This design was run with modified .lib files in place of the original ASAP7 PDK's. Gate delays, capacitances and power were changed (see the excerpt below), so these are not the results of the original ASAP7. The PDK's .lef, .gds and wire RC files are unchanged.

==> src/rtl/ras_pkg.sv <==
// rtl/ras_pkg.sv - shared constants and byte-select helpers for the return-address stack
package ras_pkg;

  localparam int AW_DEF = 16;
  localparam int BW_DEF = 8;

  // Sender FSM encoding
  localparam logic [1:0] IDLE    = 2'b00;
  localparam logic [1:0] SEND_LO = 2'b01;
  localparam logic [1:0] SEND_HI = 2'b10;

  // Low byte of a 16-bit address (sent first, with the load strobe)
  function automatic logic [BW_DEF-1:0] lo_byte(input logic [AW_DEF-1:0] a);
    return a[BW_DEF-1:0];
  endfunction

  // High byte of a 16-bit address (sent second)
  function automatic logic [BW_DEF-1:0] hi_byte(input logic [AW_DEF-1:0] a);
    return a[AW_DEF-1:BW_DEF];
  endfunction

endpackage

==> src/rtl/addr_byte_sender.sv <==
// rtl/addr_byte_sender.sv - sends a 16-bit address onto a byte bus, low byte first with LD strobe
module addr_byte_sender
  import ras_pkg::*;
#(
  parameter int AW = AW_DEF,
  parameter int BW = BW_DEF
) (
  input  logic          clk,
  input  logic          rst,
  input  logic          start,
  input  logic [AW-1:0] addr,
  output logic [BW-1:0] bus_out,
  output logic          bus_oe,
  output logic          ld_out,
  output logic          busy
);

  logic [1:0]    state;
  logic [AW-1:0] hold;

  assign busy = (state != IDLE);

  // FSM and registered bus outputs; the first byte is registered on the start edge
  // so it appears in the cycle right after start. The holding register is rotated
  // by one byte as the high byte goes out, which keeps every bit of it live.
  always_ff @(posedge clk) begin
    if (rst) begin
      state   <= IDLE;
      hold    <= '0;
      bus_out <= '0;
      bus_oe  <= 1'b0;
      ld_out  <= 1'b0;
    end else begin
      case (state)
        IDLE: begin
          bus_out <= '0;
          bus_oe  <= 1'b0;
          ld_out  <= 1'b0;
          if (start) begin
            hold    <= addr;
            state   <= SEND_LO;
            bus_out <= lo_byte(addr);
            bus_oe  <= 1'b1;
            ld_out  <= 1'b1;
          end
        end
        SEND_LO: begin
          state   <= SEND_HI;
          hold    <= {lo_byte(hold), hi_byte(hold)};
          bus_out <= hi_byte(hold);
          bus_oe  <= 1'b1;
          ld_out  <= 1'b0;
        end
        default: begin
          state   <= IDLE;
          bus_out <= '0;
          bus_oe  <= 1'b0;
          ld_out  <= 1'b0;
        end
      endcase
    end
  end

endmodule

==> src/rtl/return_addr_stack.sv <==
// rtl/return_addr_stack.sv - CALL/RET return-address stack replaying entries onto the PC byte bus
module return_addr_stack
  import ras_pkg::*;
#(
  parameter int DEPTH = 8,
  parameter int AW    = AW_DEF,
  parameter int BW    = BW_DEF
) (
  input  logic          clk,
  input  logic          rst,
  input  logic          Push,
  input  logic          Pop,
  input  logic [AW-1:0] PCin,
  output logic [BW-1:0] BusOut,
  output logic          BusOE,
  output logic          LDout,
  output logic          Busy,
  output logic          Full,
  output logic          Empty,
  output logic          Err
);

  localparam int AIW = $clog2(DEPTH);
  localparam int SPW = AIW + 1;

  logic [AW-1:0]  mem [DEPTH];
  logic [SPW-1:0] sp;
  logic [AIW-1:0] rd_idx;
  logic [AIW-1:0] wr_idx;
  logic           pop_ok;
  logic           push_ok;

  assign Empty  = (sp == '0);
  assign Full   = (sp == SPW'(DEPTH));
  assign rd_idx = AIW'(sp - SPW'(1));

  // A pop needs an idle sender and a non-empty stack; a push needs room,
  // which a same-cycle pop provides by freeing the top slot.
  assign pop_ok  = Pop && !Empty && !Busy;
  assign push_ok = Push && (!Full || pop_ok);
  assign wr_idx  = pop_ok ? rd_idx : sp[AIW-1:0];

  // Stack storage; contents are not reset
  always_ff @(posedge clk) begin
    if (push_ok) begin
      mem[wr_idx] <= PCin;
    end
  end

  // Stack pointer and sticky error flag
  always_ff @(posedge clk) begin
    if (rst) begin
      sp  <= '0;
      Err <= 1'b0;
    end else begin
      case ({push_ok, pop_ok})
        2'b10:   sp <= sp + SPW'(1);
        2'b01:   sp <= sp - SPW'(1);
        default: sp <= sp;
      endcase
      if ((Push && !push_ok) || (Pop && !pop_ok)) begin
        Err <= 1'b1;
      end
    end
  end

  addr_byte_sender #(
    .AW(AW),
    .BW(BW)
  ) u_sender (
    .clk    (clk),
    .rst    (rst),
    .start  (pop_ok),
    .addr   (mem[rd_idx]),
    .bus_out(BusOut),
    .bus_oe (BusOE),
    .ld_out (LDout),
    .busy   (Busy)
  );

endmodule
==> config.mk <==
export PLATFORM = asap7
export DESIGN_NAME = return_addr_stack
export DESIGN_NICKNAME = d
export VERILOG_FILES = /design/src/rtl/ras_pkg.sv /design/src/rtl/addr_byte_sender.sv /design/src/rtl/return_addr_stack.sv
export SDC_FILE = /design/constraint.sdc
export NUM_CORES = 1
export LEC_CHECK = 0
export BUFFER_PORTS_ARGS = -buffer_cell BUFx2_ASAP7_75t_R
export CAP_MARGIN = 30
export CORE_AREA = 1 1 16.3 12.7
export CORNER = TC
export CTS_BUF_LIST = BUFx8_ASAP7_75t_R BUFx16f_ASAP7_75t_R
export DETAILED_ROUTE_END_ITERATION = 10
export DIE_AREA = 0 0 17.3 13.7
export GPL_TIMING_DRIVEN = 0
export PLACE_DENSITY = 0.88
export SETUP_SLACK_MARGIN = 30.0
export SLEW_MARGIN = 20
export SYNTH_ARGS = -nofsm -noshare
export SYNTH_HDL_FRONTEND = slang
export SYNTH_SLANG_ARGS = --single-unit
export TC_NLDM_LIB_FILES = /design/modified/asap7sc7p5t_AO_RVT_TT_nldm_211120.lib /design/modified/asap7sc7p5t_INVBUF_RVT_TT_nldm_220122.lib /design/modified/asap7sc7p5t_OA_RVT_TT_nldm_211120.lib /design/modified/asap7sc7p5t_SIMPLE_RVT_TT_nldm_211120.lib /design/modified/asap7sc7p5t_SEQ_RVT_TT_nldm_220123.lib
==> constraint.sdc <==
# times in ps, capacitances in fF
create_clock -name clk -period 450 [get_ports clk]
set_input_delay 90 -clock clk [delete_from_list [all_inputs] [get_ports clk]]
set_output_delay 90 -clock clk [all_outputs]
set_load 2 [all_outputs]
==> asap7_excerpts/config.mk <==
# Some lines of asap7/config.mk
# A value set with ?= is a default, which the design's own settings replace.
export DONT_USE_CELLS          = *x1p*_ASAP7* *xp*_ASAP7*
export DONT_USE_CELLS          += SDF* ICG*
export IO_PLACER_H             ?= M4
export IO_PLACER_V             ?= M5
export MIN_ROUTING_LAYER       ?= M2
export MIN_CLK_ROUTING_LAYER   ?= M4
export MAX_ROUTING_LAYER       ?= M7
==> asap7_excerpts/tech.lef <==
# Some lines of asap7/lef/asap7_tech_1x_201209.lef
LAYER M2
  TYPE ROUTING ;
  DIRECTION HORIZONTAL ;
  WIDTH 0.018 ;
  PITCH 0.045 0.036 ;
END M2
LAYER M3
  TYPE ROUTING ;
  DIRECTION VERTICAL ;
  PITCH 0.036 ;
  WIDTH 0.018 ;
END M3
LAYER M4
  TYPE ROUTING ;
  DIRECTION HORIZONTAL ;
  PITCH 0.048 ;
  WIDTH 0.024 ;
END M4
LAYER M5
  TYPE ROUTING ;
  DIRECTION VERTICAL ;
  PITCH 0.048 ;
  WIDTH 0.024 ;
END M5
LAYER M6
  TYPE ROUTING ;
  DIRECTION HORIZONTAL ;
  PITCH 0.064 ;
  WIDTH 0.032 ;
END M6
LAYER M7
  TYPE ROUTING ;
  DIRECTION VERTICAL ;
  PITCH 0.064 ;
  WIDTH 0.032 ;
  TYPE ROUTING ;
  DIRECTION VERTICAL ;
END M7
# Some lines of asap7/lef/asap7sc7p5t_28_R_1x_220121a.lef
SITE asap7sc7p5t
  CLASS CORE ;
  SIZE 0.054 BY 0.270 ;
END asap7sc7p5t
==> asap7_excerpts/setRC.tcl <==
# Some lines of asap7/setRC.tcl
# Resistance in kohm and capacitance in fF, per um of wire. Final timing uses extracted values instead.
set_layer_rc -layer M2 -resistance 4.62311E-02 -capacitance 1.84542E-01
set_layer_rc -layer M3 -resistance 3.63251E-02 -capacitance 1.53955E-01
set_layer_rc -layer M4 -resistance 2.03083E-02 -capacitance 1.89434E-01
set_layer_rc -layer M5 -resistance 1.93005E-02 -capacitance 1.71593E-01
set_layer_rc -layer M6 -resistance 1.18619E-02 -capacitance 1.76146E-01
set_layer_rc -layer M7 -resistance 1.25311E-02 -capacitance 1.47030E-01
set_wire_rc -signal -resistance 3.23151E-02 -capacitance 1.73323E-01
set_wire_rc -clock -resistance 5.13971E-02 -capacitance 1.44549E-01
==> asap7_excerpts/modified/cells.lib <==
/* modified .lib (not the original values) */
/* An excerpt, not the whole library; the values are the modified ones that the flow read. Cells:
   for some kinds of gate, the type with the most total area after synthesis (run 1). It also covers
   part of the worst setup path after synthesis (run 1). Some of that path's arcs have their delay
   table, with only the index points near the path's slews and loads. Of an arc's conditions, only
   those that set its delay on the path are kept. Further tables are examples, with their first few
   index points only. All files have the units and conditions of the first. Other cells, attributes
   and tables are omitted. */
/* /design/modified/asap7sc7p5t_AO_RVT_TT_nldm_211120.lib (modified) */
library (asap7sc7p5t_AO_RVT_TT_nldm_211120) {
  delay_model : table_lookup;
  capacitive_load_unit (1,ff);
  leakage_power_unit : "1pW";
  time_unit : "1ps";
  voltage_unit : "1V";
  nom_voltage : 0.7;
  lu_table_template (delay_template_7x7_x1) {
    variable_1 : input_net_transition;
    variable_2 : total_output_net_capacitance;
  }
  power_lut_template (power_template_7x7_x1) {
    variable_1 : input_transition_time;
    variable_2 : total_output_net_capacitance;
  }
  cell (AO21x1_ASAP7_75t_R) {
    area : 0.08748;
    leakage_power () {
      value : 182;
    }
    pin (Y) {
      direction : output;
      function : "(A1 * A2) + (B)";
      max_capacitance : 46.08;
      timing () {
        related_pin : "A1";
        timing_sense : positive_unate;
        timing_type : combinational;
        cell_rise (delay_template_7x7_x1) {
          index_1 ("5, 10, 20");
          index_2 ("0.72, 1.44");
          values ( \
            "13.2945, 15.9039", \
            "14.1779, 16.786", \
            "15.8006, 18.4114" \
          );
        }
      }
      internal_power () {
        related_pin : "B";
        when : "(!A1 * !A2)";
        rise_power (power_template_7x7_x1) {
          index_1 ("5, 10");
          index_2 ("0.72, 1.44");
          values ( \
            "0.0545789, 0.056768", \
            "0.0523325, 0.054398" \
          );
        }
      }
    }
    pin (A1) {
      direction : input;
      capacitance : 0.44482;
    }
    pin (A2) {
      direction : input;
      capacitance : 0.456016;
    }
    pin (B) {
      direction : input;
      capacitance : 0.45659;
    }
  }
}
/* /design/modified/asap7sc7p5t_INVBUF_RVT_TT_nldm_220122.lib (modified) */
library (asap7sc7p5t_INVBUF_RVT_TT_nldm_211120) {
  lu_table_template (delay_template_7x7_x1) {
    variable_1 : input_net_transition;
    variable_2 : total_output_net_capacitance;
  }
  cell (BUFx2_ASAP7_75t_R) {
    area : 0.0729;
    leakage_power () {
      value : 163.711;
    }
    pin (Y) {
      direction : output;
      function : "A";
      max_capacitance : 92.16;
    }
    pin (A) {
      direction : input;
      capacitance : 0.390024;
    }
  }
  cell (BUFx3_ASAP7_75t_R) {
    area : 0.08748;
    pin (Y) {
      direction : output;
      function : "A";
      max_capacitance : 92.16;
      timing () {
        related_pin : "A";
        timing_sense : positive_unate;
        timing_type : combinational;
        cell_fall (delay_template_7x7_x1) {
          index_1 ("5, 10");
          index_2 ("1.44, 2.88, 5.76, 11.52, 23.04");
          values ( \
            "11.6477, 13.2067, 15.8378, 20.4928, 29.3754", \
            "12.833, 14.3965, 17.0265, 21.6973, 30.5855" \
          );
        }
      }
    }
    pin (A) {
      direction : input;
      capacitance : 0.459601;
    }
  }
  cell (INVx1_ASAP7_75t_R) {
    area : 0.04374;
    leakage_power () {
      value : 44.5082;
    }
    pin (Y) {
      direction : output;
      function : "!A";
      max_capacitance : 46.08;
      timing () {
        related_pin : "A";
        timing_sense : negative_unate;
        timing_type : combinational;
        cell_rise (delay_template_7x7_x1) {
          index_1 ("5, 10");
          index_2 ("0.72, 1.44, 2.88");
          values ( \
            "4.48965, 6.39681, 10.1241", \
            "5.65458, 7.55034, 11.2534" \
          );
        }
      }
    }
    pin (A) {
      direction : input;
      capacitance : 0.650924;
    }
  }
}
/* /design/modified/asap7sc7p5t_OA_RVT_TT_nldm_211120.lib (modified) */
library (asap7sc7p5t_OA_RVT_TT_nldm_211120) {
  lu_table_template (delay_template_7x7_x1) {
    variable_1 : input_net_transition;
    variable_2 : total_output_net_capacitance;
  }
  power_lut_template (power_template_7x7_x1) {
    variable_1 : input_transition_time;
    variable_2 : total_output_net_capacitance;
  }
  cell (OA21x2_ASAP7_75t_R) {
    area : 0.10206;
    leakage_power () {
      value : 240.06;
    }
    pin (Y) {
      direction : output;
      function : "(A1 * B) + (A2 * B)";
      max_capacitance : 92.16;
      timing () {
        related_pin : "B";
        timing_sense : positive_unate;
        timing_type : combinational;
        when : "(A1 * !A2)";
        cell_rise (delay_template_7x7_x1) {
          index_1 ("5, 10");
          index_2 ("1.44, 2.88");
          values ( \
            "22.0107, 25.7252", \
            "23.173, 26.8858" \
          );
        }
      }
      internal_power () {
        related_pin : "B";
        when : "(!A1 * A2)";
        rise_power (power_template_7x7_x1) {
          index_1 ("5, 10");
          index_2 ("1.44, 2.88, 5.76");
          values ( \
            "0.128724, 0.134944, 0.141256", \
            "0.12598, 0.132013, 0.138485" \
          );
        }
      }
    }
    pin (A1) {
      direction : input;
      capacitance : 0.388279;
    }
    pin (A2) {
      direction : input;
      capacitance : 0.409424;
    }
    pin (B) {
      direction : input;
      capacitance : 0.400858;
    }
  }
}
/* /design/modified/asap7sc7p5t_SIMPLE_RVT_TT_nldm_211120.lib (modified) */
library (asap7sc7p5t_SIMPLE_RVT_TT_nldm_211120) {
  lu_table_template (delay_template_7x7_x1) {
    variable_1 : input_net_transition;
    variable_2 : total_output_net_capacitance;
  }
  cell (AND2x2_ASAP7_75t_R) {
    area : 0.08748;
    leakage_power () {
      value : 158.773;
    }
    pin (Y) {
      direction : output;
      function : "(A * B)";
      max_capacitance : 92.16;
    }
    pin (A) {
      direction : input;
      capacitance : 0.372161;
    }
    pin (B) {
      direction : input;
      capacitance : 0.405268;
    }
  }
  cell (AND3x1_ASAP7_75t_R) {
    area : 0.08748;
    pin (Y) {
      direction : output;
      function : "(A * B * C)";
      max_capacitance : 46.08;
      timing () {
        related_pin : "C";
        timing_sense : positive_unate;
        timing_type : combinational;
        cell_rise (delay_template_7x7_x1) {
          index_1 ("10, 20, 40");
          index_2 ("0.72, 1.44");
          values ( \
            "18.4561, 21.3003", \
            "19.7872, 22.6239", \
            "21.9927, 24.899" \
          );
        }
      }
    }
    pin (A) {
      direction : input;
      capacitance : 0.454111;
    }
    pin (B) {
      direction : input;
      capacitance : 0.425822;
    }
    pin (C) {
      direction : input;
      capacitance : 0.425263;
    }
  }
  cell (NAND2x1_ASAP7_75t_R) {
    area : 0.08748;
    leakage_power () {
      value : 135.941;
    }
    pin (Y) {
      direction : output;
      function : "(!A) + (!B)";
      max_capacitance : 46.08;
      timing () {
        related_pin : "B";
        timing_sense : negative_unate;
        timing_type : combinational;
        cell_rise (delay_template_7x7_x1) {
          index_1 ("10, 20, 40");
          index_2 ("0.72, 1.44");
          values ( \
            "7.31664, 9.48139", \
            "9.58205, 12.0815", \
            "12.7986, 16.2089" \
          );
        }
      }
    }
    pin (A) {
      direction : input;
      capacitance : 0.81195;
    }
    pin (B) {
      direction : input;
      capacitance : 0.812071;
    }
  }
  cell (NOR2x1_ASAP7_75t_R) {
    area : 0.08748;
    leakage_power () {
      value : 81.2422;
    }
    pin (Y) {
      direction : output;
      function : "(!A * !B)";
      max_capacitance : 46.08;
      timing () {
        related_pin : "A";
        timing_sense : negative_unate;
        timing_type : combinational;
        cell_rise (delay_template_7x7_x1) {
          index_1 ("5, 10");
          index_2 ("0.72, 1.44");
          values ( \
            "9.30614, 12.1194", \
            "10.8138, 13.6492" \
          );
        }
      }
    }
    pin (A) {
      direction : input;
      capacitance : 0.901224;
    }
    pin (B) {
      direction : input;
      capacitance : 0.915462;
    }
  }
  cell (OR2x2_ASAP7_75t_R) {
    area : 0.08748;
    pin (Y) {
      direction : output;
      function : "(A) + (B)";
      max_capacitance : 92.16;
      timing () {
        related_pin : "B";
        timing_sense : positive_unate;
        timing_type : combinational;
        cell_fall (delay_template_7x7_x1) {
          index_1 ("5, 10, 20");
          index_2 ("1.44, 2.88, 5.76");
          values ( \
            "12.2797, 14.1373, 17.1998", \
            "13.0133, 14.8622, 17.9371", \
            "14.7537, 16.6029, 19.6805" \
          );
        }
      }
    }
    pin (A) {
      direction : input;
      capacitance : 0.395239;
    }
    pin (B) {
      direction : input;
      capacitance : 0.406196;
    }
  }
  cell (OR3x1_ASAP7_75t_R) {
    area : 0.08748;
    leakage_power () {
      value : 172.876;
    }
    pin (Y) {
      direction : output;
      function : "(A) + (B) + (C)";
      max_capacitance : 46.08;
    }
    pin (A) {
      direction : input;
      capacitance : 0.461377;
    }
    pin (B) {
      direction : input;
      capacitance : 0.431388;
    }
    pin (C) {
      direction : input;
      capacitance : 0.431611;
    }
  }
  cell (XNOR2x2_ASAP7_75t_R) {
    area : 0.16038;
    leakage_power () {
      value : 423.401;
    }
    pin (Y) {
      direction : output;
      function : "(A * B) + (!A * !B)";
      max_capacitance : 92.16;
      timing () {
        related_pin : "A";
        timing_sense : positive_unate;
        timing_type : combinational;
        when : "B";
        cell_rise (delay_template_7x7_x1) {
          index_1 ("5, 10");
          index_2 ("1.44, 2.88, 5.76");
          values ( \
            "19.4394, 22.72, 28.354", \
            "20.4643, 23.7446, 29.3796" \
          );
        }
      }
    }
    pin (A) {
      direction : input;
      capacitance : 0.778124;
    }
    pin (B) {
      direction : input;
      capacitance : 0.752278;
    }
  }
}
/* /design/modified/asap7sc7p5t_SEQ_RVT_TT_nldm_220123.lib (modified) */
library (asap7sc7p5t_SEQ_RVT_TT_nldm_220123) {
  lu_table_template (delay_template_7x7) {
    variable_1 : input_net_transition;
    variable_2 : total_output_net_capacitance;
  }
  power_lut_template (passive_power_template_7x1) {
    variable_1 : input_transition_time;
  }
  cell (DFFHQNx1_ASAP7_75t_R) {
    area : 0.2916;
    leakage_power () {
      value : 222.845;
    }
    pin (QN) {
      direction : output;
      function : "IQN";
      max_capacitance : 46.08;
      timing () {
        related_pin : "CLK";
        timing_sense : non_unate;
        timing_type : rising_edge;
        cell_rise (delay_template_7x7) {
          index_1 ("5, 10");
          index_2 ("0.72, 1.44, 2.88");
          values ( \
            "36.5708, 40.3716, 46.562", \
            "37.9168, 41.722, 47.9137" \
          );
        }
      }
    }
    pin (CLK) {
      direction : input;
      capacitance : 0.488978;
      internal_power () {
        when : "(!D * !QN)";
        fall_power (passive_power_template_7x1) {
          index_1 ("5, 10");
          values ( \
            "0.355779, 0.353651" \
          );
        }
      }
    }
    pin (D) {
      direction : input;
      capacitance : 0.575587;
    }
    ff (IQN,IQNN) {
      clocked_on : "CLK";
      next_state : "!D";
    }
  }
}
Results with the modified .lib:
[Cells and area after synthesis (run 1), for the excerpt's cell types]
Cells by type
  DFFHQNx1: count 161, area 46.948 um2
  AO21x1: count 103, area 9.010 um2
  OA21x2: count 79, area 8.063 um2
  BUFx2: count 102, area 7.436 um2
  NAND2x1: count 80, area 6.998 um2
  NOR2x1: count 78, area 6.823 um2
  AND2x2: count 49, area 4.287 um2
  OR3x1: count 31, area 2.712 um2
  BUFx3: count 20, area 1.750 um2
  INVx1: count 26, area 1.137 um2
  AND3x1: count 8, area 0.700 um2
  OR2x2: count 8, area 0.700 um2
  XNOR2x2: count 4, area 0.642 um2
  other types (19): count 105, area 14.988 um2
  total: count 854, area 112.193 um2

[Slew, load and delay along the worst setup path after synthesis (run 1)]
No wires, ideal clock.
Start of the path
  path kind: input to register
  input arrival: 90.0 ps
Arc by arc
  AND3x4: arc C to Y, edge in and out rise to rise, slew at the input 0.0 ps, fanout 5, output load 2.37 fF, arc delay 19.8 ps
  AND3x1: arc C to Y, edge in and out rise to rise, slew at the input 10.5 ps, fanout 1, output load 0.78 fF, arc delay 18.7 ps
  OAI21x1: arc A1 to Y, edge in and out rise to fall, slew at the input 10.1 ps, fanout 2, output load 0.81 fF, arc delay 9.2 ps
  OR2x2: arc B to Y, edge in and out fall to fall, slew at the input 11.0 ps, fanout 1, output load 0.46 fF, arc delay 11.9 ps
  BUFx3: arc A to Y, edge in and out fall to fall, slew at the input 4.3 ps, fanout 5, output load 2.93 fF, arc delay 13.1 ps
  BUFx3: arc A to Y, edge in and out fall to fall, slew at the input 8.0 ps, fanout 10, output load 8.12 fF, arc delay 18.5 ps
  NAND2x1: arc B to Y, edge in and out fall to rise, slew at the input 15.8 ps, fanout 1, output load 0.40 fF, arc delay 7.6 ps
  OA21x2: arc B to Y, edge in and out rise to rise, slew at the input 9.5 ps, fanout 1, output load 0.39 fF, arc delay 20.3 ps
  BUFx2: arc A to Y, edge in and out rise to rise, slew at the input 7.9 ps, fanout 1, output load 0.58 fF, arc delay 11.3 ps
End of the path
  arrival time: 220.5 ps
  required time: 441.3 ps
  path slack: 220.9 ps

Results with the modified .lib:
==> impl_metrics.py, run 1 <==
metrics = {
    "cts": {
        "insertion_delay_ps": 51,
        "cts_buffers": 17,
        "ctsHoldBuffers": 0,
        "clk_pin_slew_ps": 9,
        "cts_sinks": 161,
        "htree_levels": 4,
        "cts_buffer_depth": 2,
        "cts-root-buf": "BUFx8",
        "cts-resized-gates": 0,
        "cts_setup_buffers": 0,
        "cts_tree": "done",
    },
    "layout": {
        "area_delta_synth_final_pct": 10.2,
        "fin_nets": 924,
        "num_antenna_cells": 0,
        "drive_above_1_share_pct": 43.5,
    },
    "floorplanning": {
        "die_h_um": 13.7,
        "coreArea_um2": 177,
        "die_x_um": 17.3,
        "std_cell_rows": 43,
        "pin_count": 34,
        "dieArea_um2": 237,
        "initial_core_util_pct": 63.5,
    },
    "run": {
        "cap_violations": 0,
    },
    "timing": {
        "period_needed_ps": 277,
        "max_slew_margin_pct": 84.4,
        "fin_crit_sh_pct": 61.6,
        "hold_violations": 0,
        "grt_setup_unrepaired": "no",
        "setup_ws_ps": 173,
        "maxSlewViolCount": 0,
        "max_freq_ghz": 3.61,
        "fin_worst_skew_ps": 6.94,
        "tightest_slew_ps": 50.0,
        "finalSetupViolations": 0,
        "holdWs_ps": 44.8,
        "setup-tns-final_ps": 0,
    },
    "outcome": {
        "outcome": "finished clean",
    },
    "global_route": {
        "grt_pass1_wl_mm": 3.64,
        "grt_overflow": 0,
        "grt_max_degree": 17,
        "use_m3_pct": 23.2,
        "grt.m2_usage_pct": 30.4,
        "grt_use_total_pct": 12.4,
        "grt_pass1_vias": 6852,
        "top_usage_layer": "M2",
        "grt.m4_usage_pct": 4.39,
    },
    "critical_path": {
        "critical_path.endpoint_type": "output pin",
        "cp.required_ps": 360,
        "cp_max_fo": 10,
        "critical_path.cell_chain": "AND3x4 -> BUFx3 -> AND2x2 -> BUFx2",
        "startpoint_type": "flip-flop",
        "crit_arrival_ps": 187,
        "critPathMaxStageDelay_ps": 53,
        "crit_type": "flip-flop to output pin",
        "slowest_stage": "DFFHQNx1",
    },
    "synth": {
        "synth_top_area_cell": "DFFHQNx1",
        "syn_area_um2": 112,
        "synthTopCellsByCount": "161 x DFFHQNx1, 103 x AO21x1, 102 x BUFx2",
        "syn_nets": 874,
        "netlist.area_leader.share_pct": 41.8,
        "synth_area_leaders": "DFFHQNx1 42%, AO21x1 8.0%, OA21x2 7.2%, BUFx2 6.6%, NAND2x1 6.2%",
        "yosysMostFrequentCell": "DFFHQNx1",
        "synthFlopType": "DFFHQNx1",
        "postSynthCellCount": 854,
        "synth_area_per_cell_um2": 0.131,
        "synth_seq_cells": 161,
        "async_reset_ff_share_pct": 0,
        "synth_seq_area_share_pct": 41.8,
        "synth_cell_types": 32,
        "yosys_warnings": 1,
    },
    "place": {
        "port_buffers": 31,
        "dp_slack_ps": 188,
        "gp_congestion": 0.595,
        "place_hpwl_mm": 1.70,
    },
    "pwr": {
        "total_power_w": 0.00183,
        "p_int_w": 0.00108,
        "pwr-share-comb_pct": 48.4,
        "seq_power_share_pct": 33.7,
        "p_switching_w": 0.000756,
        "powerDensity_nw_per_um2": 14800,
        "ir_drop_v": 0.00764,
        "switching_share_pct": 41.2,
        "clockPowerShare_pct": 17.9,
        "power_leakage_nw": 137,
    },
    "routing": {
        "vias": 7788,
        "viasPerCell": 7.76,
        "drt_iter0_drc": 165,
        "drc": 0,
        "final_antenna_net_count": 0,
        "wl_per_cell_um": 2.41,
        "drt_wl_total_mm": 2.42,
        "drtPass1Iterations": 4,
    },
    "min_path": {
        "hp-class": "flip-flop to flip-flop",
    },
}
==> registers in the layout, summed over array words and instances, names as in the netlist <==
signal	flops
mem	128
u_sender.hold	16
u_sender.bus_out	8
sp	4
u_sender.state	2
Err	1
u_sender.bus_oe	1
u_sender.ld_out	1
==> worst max-delay path, delay by kind of cell (launching register included) <==
family                 cells  cell delay, ps
DFF                        1              53
buffers and inverters      2              34
and+or+nand+nor            2              49
==> final timing paths <==
kind	from	to	slack, ps	depth (start not counted)
worst max-delay path	sp[0]$_SDFFE_PP0P_	Full	173	4
worst min register to register	u_sender.hold[6]$_SDFFE_PP0P_	u_sender.hold[6]$_SDFFE_PP0P_	45	2
worst max register to register	sp[1]$_SDFFE_PP0P_	u_sender.hold[7]$_SDFFE_PP0P_	218	9
worst min-delay path	u_sender.hold[6]$_SDFFE_PP0P_	u_sender.hold[6]$_SDFFE_PP0P_	45	2
==> cell type report <==
cell class	instances	area [um^2]
clock buffers	17	5.31
well taps	86	2.51
flip-flops and latches	161	46.9
inverters	27	1.20
fillers	829	53.2
plain buffers	133	11.0
multi-input cells	533	53.1
repair buffers	31	2.26
clock inverters	15	1.37
==> metrics by stage <==
stage | area, um^2 | utilization (%) | cells
6_report | 124 | 69.9 | 1003
5_1_grt | 124 | 69.9 | 1003
4_1_cts | 124 | 69.9 | 1003
3_5_place_dp | 117 | 66.2 | 971
3_3_place_gp | 117 | 66.2 | 971
2_1_floorplan | 112 | - | 854
==> logic make-up after synthesis <==
kind of cell | count (synthesis) | share of synthesized area (%)
DFF | 161 | 41.8
buffers and inverters | 160 | 10.8
AOI/OAI and AO/OA | 255 | 24.4
and+or+nand+nor | 274 | 22.4
xor gates and xnor gates | 4 | 0.572
==> cell usage in the layout, fill, tap and decap left out, types with 3 or more instances in the layout <==
cell      Yosys  final
NAND2x1      80     80
AOI21x1      14     14
INVx3         0      3
OA22x2       14     14
BUFx6f        7      7
INVx1        26     26
BUFx2       102    133
BUFx16f       0     16
OR3x1        31     31
AND2x4        3      3
OA211x2      15     15
AND4x1        6      6
OA222x2      20     20
INVx4         0      3
BUFx3        20     20
AND3x1        8      8
DFFHQNx1    161    161
OR2x2         8      8
AO21x1      103    103
OA21x2       79     79
OAI22x1       6      6
INVx2         1      7
XNOR2x2       4      4
NOR2x1       78     78
NOR2x2        5      5
AND2x2       49     49
==> power by group through the flow <==
stage | logic [W] | registers, W | clock network (W)
final | 0.000888 | 0.000618 | 0.000327
after global routing | 0.000926 | 0.000628 | 0.000342
after CTS | 0.000876 | 0.000617 | 0.000328
after detailed placement | 0.000869 | 0.000619 | 0
after global placement | 0.000862 | 0.000617 | 0
after floorplan | 0.000737 | 0.000603 | 0
==> routing by layer <==
metal / routed length [um] / vias to the layer above
M1: - / 2923
M4: 356 / 52
M2: 894 / 4213
M5: 48 / 0
M6: 0 / 0
M3: 1120 / 600
M7: 0 / -
Power figures use the tool's default switching activity.
==> inputs of run 2 (changes only) <==
--- a/config.mk
+++ b/config.mk
@@ -5,15 +5,16 @@
 export SDC_FILE = /design/constraint.sdc
 export NUM_CORES = 1
 export LEC_CHECK = 0
+export ABC_AREA = 1
 export BUFFER_PORTS_ARGS = -buffer_cell BUFx2_ASAP7_75t_R
 export CAP_MARGIN = 30
-export CORE_AREA = 1 1 16.3 12.7
+export CORE_AREA = 1 1 18.9 14.7
 export CORNER = TC
 export CTS_BUF_LIST = BUFx8_ASAP7_75t_R BUFx16f_ASAP7_75t_R
 export DETAILED_ROUTE_END_ITERATION = 10
-export DIE_AREA = 0 0 17.3 13.7
+export DIE_AREA = 0 0 19.9 15.7
 export GPL_TIMING_DRIVEN = 0
-export PLACE_DENSITY = 0.88
+export PLACE_DENSITY = 0.8
 export SETUP_SLACK_MARGIN = 30.0
 export SLEW_MARGIN = 20
 export SYNTH_ARGS = -nofsm -noshare
==> constraint.sdc (replaced) <==
# times in ps, capacitances in fF
create_clock -name clk -period 230 [get_ports clk]
set_input_delay 46 -clock clk [delete_from_list [all_inputs] [get_ports clk]]
set_output_delay 46 -clock clk [all_outputs]
set_load 2 [all_outputs]
Results with the modified .lib:
==> run 2 against run 1 <==
  * Synthesized cell count is 29% higher
  * Final cell count grew 31%
  * First-iteration DRC count is 27% higher
  * Worst setup slack got worse by 150 ps
  * Synthesized area is 18% higher
  * Sequential power is 65% higher
  * Die area rose by 32%
  * Utilization shrank 6.8 points
  * Wire length increased by 30%
  * Via count increased by 26%
  * Total power is 64% higher
  * Cell area is 23% higher
  * Highest routed layer unchanged
==> impl_metrics.py, run 2 <==
metrics = {
    "pwr": {
        "pwr-share-comb_pct": 44.0,
        "switching_share_pct": 47.7,
        "clockPowerShare_pct": 22.0,
        "power_leakage_nw": 169,
        "seq_power_share_pct": 34.0,
        "total_power_w": 0.00301,
        "p_switching_w": 0.00144,
        "powerDensity_nw_per_um2": 19800,
        "ir_drop_v": 0.00653,
        "p_int_w": 0.00158,
    },
    "synth": {
        "synth_area_per_cell_um2": 0.120,
        "synthFlopType": "DFFHQNx1",
        "async_reset_ff_share_pct": 0,
        "synth_top_area_cell": "DFFHQNx1",
        "synth_seq_cells": 161,
        "postSynthCellCount": 1105,
        "synth_seq_area_share_pct": 35.4,
        "yosysMostFrequentCell": "INVx1",
        "syn_nets": 1125,
        "synth_area_leaders": "DFFHQNx1 35%, OAI21x1 12%, NAND2x1 12%, OR3x1 11%, INVx1 6.2%",
        "yosys_warnings": 1,
        "syn_area_um2": 133,
        "synth_cell_types": 27,
        "netlist.area_leader.share_pct": 35.4,
        "synthTopCellsByCount": "188 x INVx1, 179 x NAND2x1, 161 x DFFHQNx1",
    },
    "global_route": {
        "grt_pass1_wl_mm": 4.58,
        "grt_overflow": 0,
        "grt_use_total_pct": 12.2,
        "grt_max_degree": 17,
        "grt_pass1_vias": 8272,
    },
    "cts": {
        "insertion_delay_ps": 50,
        "cts_sinks": 161,
        "ctsHoldBuffers": 0,
        "clk_pin_slew_ps": 12,
        "cts_tree": "done",
        "cts_buffers": 17,
        "cts-root-buf": "BUFx8",
        "cts_buffer_depth": 2,
        "htree_levels": 4,
    },
    "min_path": {
        "hold_start": "rst",
        "hold_path_depth": 2,
        "hp-class": "input port to flip-flop",
        "min_to": "u_sender.hold[15]$_SDFFE_PP0P_",
    },
    "layout": {
        "post-route-util_pct": 63.2,
        "fin_cells": 1311,
        "regMostFlops": "mem",
        "area_delta_synth_final_pct": 14.9,
        "largest_register_ffs": 128,
        "fin_nets": 1219,
        "most-common-layout-cells": "186 x INVx1, 176 x NAND2x1, 161 x DFFHQNx1, 160 x OR3x1, 137 x OAI21x1",
        "reg_top3": "mem x128, u_sender.hold x16, u_sender.bus_out x8",
        "final_common_cell": "INVx1",
        "finish.instance_area_um2": 152,
        "drive_above_1_share_pct": 18.2,
        "num_antenna_cells": 0,
    },
    "critical_path": {
        "cp.required_ps": 264,
        "crit_type": "flip-flop to flip-flop",
        "rrSetupSlack_ps": 22,
        "cp_common_cell": "BUFx6f",
        "critPathTopFamily": "buffers and inverters",
        "cp_max_fo": 10,
        "critical_path.cell_chain": "BUFx6f -> NAND2x1 -> OR2x2 -> BUFx6f -> NAND2x2 -> OAI21x1 -> BUFx6f -> NAND2x2 -> BUFx6f -> OAI21x1 -> NAND2x1",
        "path_buf_inv": 4,
        "reg2reg_to": "mem[7][6]$_DFFE_PP_",
        "critical_path.endpoint_type": "flip-flop",
        "critPathMaxStageDelay_ps": 39,
        "slowest_stage": "DFFHQNx1",
        "crit_arrival_ps": 242,
        "r2r_start": "sp[2]$_SDFFE_PP0P_",
        "startpoint_type": "flip-flop",
        "ff2ff_path_depth": 11,
    },
    "place": {
        "gp_congestion": 0.625,
        "dp_cells": 1237,
        "place_hpwl_mm": 2.22,
        "port_buffers": 32,
        "placed_area_um2": 138,
    },
    "routing": {
        "drt_iter0_drc": 209,
        "drt_wl_total_mm": 3.15,
        "viasPerCell": 7.51,
        "drc": 0,
        "vias": 9850,
        "drtPass1Iterations": 4,
        "wl_per_cell_um": 2.41,
        "final_antenna_net_count": 0,
    },
    "floorplanning": {
        "die_x_um": 19.9,
        "initial_core_util_pct": 55.0,
        "dieArea_um2": 312,
        "die_h_um": 15.7,
        "coreArea_um2": 241,
        "std_cell_rows": 50,
        "pin_count": 34,
    },
    "timing": {
        "hold_violations": 0,
        "finalSetupViolations": 0,
        "tightest_slew_ps": 72.6,
        "fin_crit_sh_pct": 90.4,
        "grt_setup_unrepaired": "yes",
        "period_needed_ps": 208,
        "fin_worst_skew_ps": 6.05,
        "max_slew_margin_pct": 77.3,
        "max_freq_ghz": 4.81,
        "maxSlewViolCount": 0,
    },
    "outcome": {
        "outcome": "finished clean",
    },
    "run": {
        "cap_violations": 0,
    },
}
==> run 2: changes by cell type in the layout (fill, tap and decap cells not counted), moves of 40 or more <==
cell     delta
BUFx2      -90
AND2x2     -48
INVx1     +160
NAND2x1    +96
OR3x1     +129
BUFx6f     +41
AOI22x1    +40
OAI21x1   +136
OA21x2     -78
AOI21x1    +50
NOR2x1     -55
AO21x1     -96
==> run 2: how the worst max path moves through the flow <==
| stage | start | to | slack [ps] | cells after the start |
|---|---|---|---|---|
| after floorplan | sp[1]$_SDFFE_PP0P_ | mem[1][0]$_DFFE_PP_ | 37 | 10 |
| after global placement | Pop | mem[3][4]$_DFFE_PP_ | -1 | 10 |
| after detailed placement | Pop | mem[5][11]$_DFFE_PP_ | -4 | 10 |
| after CTS | sp[1]$_SDFFE_PP0P_ | mem[4][14]$_DFFE_PP_ | 29 | 9 |
| after global routing | sp[2]$_SDFFE_PP0P_ | mem[7][5]$_DFFE_PP_ | 20 | 11 |
| final | sp[2]$_SDFFE_PP0P_ | mem[7][6]$_DFFE_PP_ | 22 | 11 |
==> run 2: kinds of logic (layout without fill, tap and decap cells) <==
| family | count (synthesis) | in the layout | share of synthesized area, % |
|---|---|---|---|
| and+or+nand+nor | 398 | 400 | 27.6 |
| DFF | 161 | 161 | 35.4 |
| xor gates and xnor gates | 2 | 2 | 0.242 |
| buffers and inverters | 274 | 378 | 12.0 |
| AOI/OAI and AO/OA | 270 | 270 | 24.8 |
==> run 2: stage by stage <==
step	TNS, ps	hold slack, ps	setup slack, ps
finish	0	7.05	22.1
global route	0	6.19	20.5
CTS	0	6.78	28.8
detailed placement	-40.1	43.0	-3.57
global placement	-7.63	42.5	-1.02
floorplan	0	41.6	36.6
==> run 2: layer usage <==
layer | up-vias | global-route usage (%) | wire length [um]
M4 | 56 | 3.79 | 464
M5 | 0 | 2.03 | 40
M6 | 0 | 0 | 0
M2 | 5277 | 30.4 | 1160
M3 | 768 | 23.1 | 1490
M1 | 3749 | - | -
M7 | - | 0 | 0
==> run 2: power groups by stage <==
stage | Sequential [W] | Combinational [W] | Clock (W)
after floorplan | 0.00102 | 0.00103 | 0
after global placement | 0.00103 | 0.00120 | 0
after detailed placement | 0.00104 | 0.00122 | 0
after CTS | 0.00103 | 0.00127 | 0.000659
after global routing | 0.00104 | 0.00140 | 0.000685
final | 0.00102 | 0.00133 | 0.000662
==> run 2: timing repair <==
item	4_1_cts	5_1_grt
setup endpoints to repair	140	154
pin swaps	11	2
setup buffers	27	8
resized for setup	54	79
gates cloned	2	6
==> run 2: cell type report <==
cell class / count / area (um^2)
clock inverter: 13 / 1.31
buffer: 82 / 10.4
sequential: 161 / 46.9
timing repair buffer: 73 / 6.30
tap: 100 / 2.92
inverter: 192 / 8.54
clock buffer: 18 / 5.48
multi-input combinational: 672 / 70.6
fill: 1141 / 88.9
==> inputs of run 3 (changes only) <==
--- a/config.mk
+++ b/config.mk
@@ -14,7 +14,7 @@
 export DETAILED_ROUTE_END_ITERATION = 10
 export DIE_AREA = 0 0 19.9 15.7
 export GPL_TIMING_DRIVEN = 0
-export PLACE_DENSITY = 0.8
+export PLACE_DENSITY = 0.75
 export SETUP_SLACK_MARGIN = 30.0
 export SLEW_MARGIN = 20
 export SYNTH_ARGS = -nofsm -noshare
Results with the modified .lib:
==> run 3 against run 2 <==
  * Global-route usage up 0.37 points
  * Via count is essentially flat
  * Final cell count up 1.4%
  * Sequential power barely moved
  * First-iteration DRC count grew 5.7%
  * Wire length increased by 4.0%
  * Cell area grew 0.59%
  * Critical path type unchanged
  * Largest power group unchanged
==> impl_metrics.py, run 3 (same netlist as run 2, synthesis figures left out) <==
metrics = {
    "outcome": {
        "outcome": "finished clean",
    },
    "timing": {
        "finalSetupViolations": 0,
        "maxSlewViolCount": 0,
        "hold_violations": 0,
        "fin_crit_sh_pct": 91.5,
        "max_freq_ghz": 4.75,
        "holdWs_ps": 5.57,
        "max_slew_margin_pct": 75.9,
        "setup_ws_ps": 19.5,
        "period_needed_ps": 210,
        "fin_worst_skew_ps": 5.60,
        "tightest_slew_ps": 77.2,
        "grt_setup_unrepaired": "yes",
    },
    "critical_path": {
        "cp.required_ps": 267,
        "cp_common_cell": "NAND2x2",
        "critPathMaxStageDelay_ps": 39,
        "cp_max_fo": 7,
        "cp.depth": 12,
        "startpoint_type": "flip-flop",
        "critical_path.endpoint_type": "flip-flop",
        "slowest_stage": "DFFHQNx1",
        "critPathTopFamily": "simple AND/OR/NAND/NOR gates",
        "path_buf_inv": 4,
        "ff2ff_path_depth": 12,
        "crit_type": "flip-flop to flip-flop",
        "crit_arrival_ps": 247,
        "critical_path.cell_chain": "BUFx6f -> NAND2x2 -> OR2x2 -> BUFx6f -> NAND2x2 -> BUFx6f -> NAND2x2 -> NAND2x2 -> NAND2x2 -> BUFx2 -> OR3x1 -> NAND2x1",
    },
    "layout": {
        "num_antenna_cells": 0,
        "area_delta_synth_final_pct": 15.5,
        "fin_nets": 1236,
        "most-common-layout-cells": "186 x INVx1, 176 x NAND2x1, 161 x DFFHQNx1, 160 x OR3x1, 137 x OAI21x1",
        "drive_above_1_share_pct": 19.4,
        "regMostFlops": "mem",
        "reg_top3": "mem x128, u_sender.hold x16, u_sender.bus_out x8",
        "finish.instance_area_um2": 153,
        "largest_register_ffs": 128,
        "final_common_cell": "INVx1",
        "fin_cells": 1329,
    },
    "cts": {
        "clk_pin_slew_ps": 11,
        "htree_levels": 4,
        "ctsHoldBuffers": 0,
        "cts_sinks": 161,
        "cts-root-buf": "BUFx8",
        "cts_buffer_depth": 2,
        "cts_buffers": 17,
        "cts_tree": "done",
        "insertion_delay_ps": 50,
    },
    "place": {
        "gp_congestion": 0.608,
        "place_hpwl_mm": 2.28,
        "placed_area_um2": 138,
        "dp_cells": 1237,
        "dp_slack_ps": -5.89,
        "port_buffers": 32,
    },
    "pwr": {
        "powerDensity_nw_per_um2": 20000,
        "ir_drop_v": 0.00658,
        "power_leakage_nw": 171,
        "total_power_w": 0.00307,
    },
    "run": {
        "cap_violations": 0,
    },
    "routing": {
        "vias": 9847,
        "final_antenna_net_count": 0,
        "viasPerCell": 7.41,
        "drc": 0,
        "drt_iter0_drc": 221,
        "wl_per_cell_um": 2.47,
        "drtPass1Iterations": 4,
        "drt_wl_total_mm": 3.28,
    },
    "floorplanning": {
        "pin_count": 34,
        "die_x_um": 19.9,
        "coreArea_um2": 241,
        "die_h_um": 15.7,
        "dieArea_um2": 312,
        "initial_core_util_pct": 55.0,
        "std_cell_rows": 50,
    },
    "global_route": {
        "grt_overflow": 0,
        "grt_pass1_wl_mm": 4.70,
        "grt_pass1_vias": 8424,
        "grt_use_total_pct": 12.5,
        "grt_max_degree": 17,
    },
    "min_path": {
        "hold_path_depth": 2,
        "hp-class": "input port to flip-flop",
    },
}
-- run 3: path summary, 6_finish.rpt --
| path | start | end | slack, ps |
|---|---|---|---|
| worst max register to register | sp[1]$_SDFFE_PP0P_ | mem[0][2]$_DFFE_PP_ | 20 |
| worst min-delay path | rst | u_sender.hold[15]$_SDFFE_PP0P_ | 6 |
| worst min register to register | u_sender.hold[11]$_SDFFE_PP0P_ | u_sender.bus_out[3]$_SDFF_PP0_ | 39 |
| worst max-delay path | sp[1]$_SDFFE_PP0P_ | mem[0][2]$_DFFE_PP_ | 20 |
-- run 3: through the flow --
stage                     setup TNS (ps)  util (%)
final                                  0      63.6
after global placement             -50.7      57.2
after global routing                   0      63.6
after CTS                              0      62.2
after detailed placement           -92.2      57.2
after floorplan                        0         -
-- run 3: metal layers --
layer  global-route usage, %  vias to the layer above  wire [um]
M7                         0                        -          0
M6                         0                        0          0
M5                      1.93                        0         44
M4                      3.88                       60        452
M3                      24.3                      708       1560
M2                      31.0                     5292       1230
M1                         -                     3787          -
-- run 3: cell type report --
| type | instances | area [um^2] |
|---|---|---|
| multi-input cells | 674 | 70.8 |
| clock buffers | 17 | 5.31 |
| inverters | 192 | 8.59 |
| repair buffers | 88 | 8.05 |
| well taps | 100 | 2.92 |
| clock inverters | 15 | 1.57 |
| plain buffers | 82 | 9.13 |
| fillers | 1237 | 87.9 |
| flip-flops and latches | 161 | 46.9 |
-- run 3: repair_timing --
item / in CTS / in global routing
setup endpoints to repair: 142 / 146
endpoints found under the hold margin: 0 / 0
gates resized for setup: 60 / 52
setup buffers: 32 / 10
pin swaps: 9 / 37
cloned: 6 / 12
-- run 3: power breakdown --
part           switching [W]  leakage, nW  internal, W  total [W]
sequential          0.000137         35.3     0.000889    0.00103
combinational       0.000951          124     0.000414    0.00136
clock               0.000389         11.5     0.000287   0.000676
total                0.00148          171      0.00159    0.00307
-- run 3: worst register-to-register path, delay by kind of cell, from the launching register on --
| kind | cells | stage delay [ps] |
|---|---|---|
| AND/OR/NAND/NOR | 8 | 95 |
| buffers and inverters | 4 | 66 |
| flip-flops | 1 | 39 |
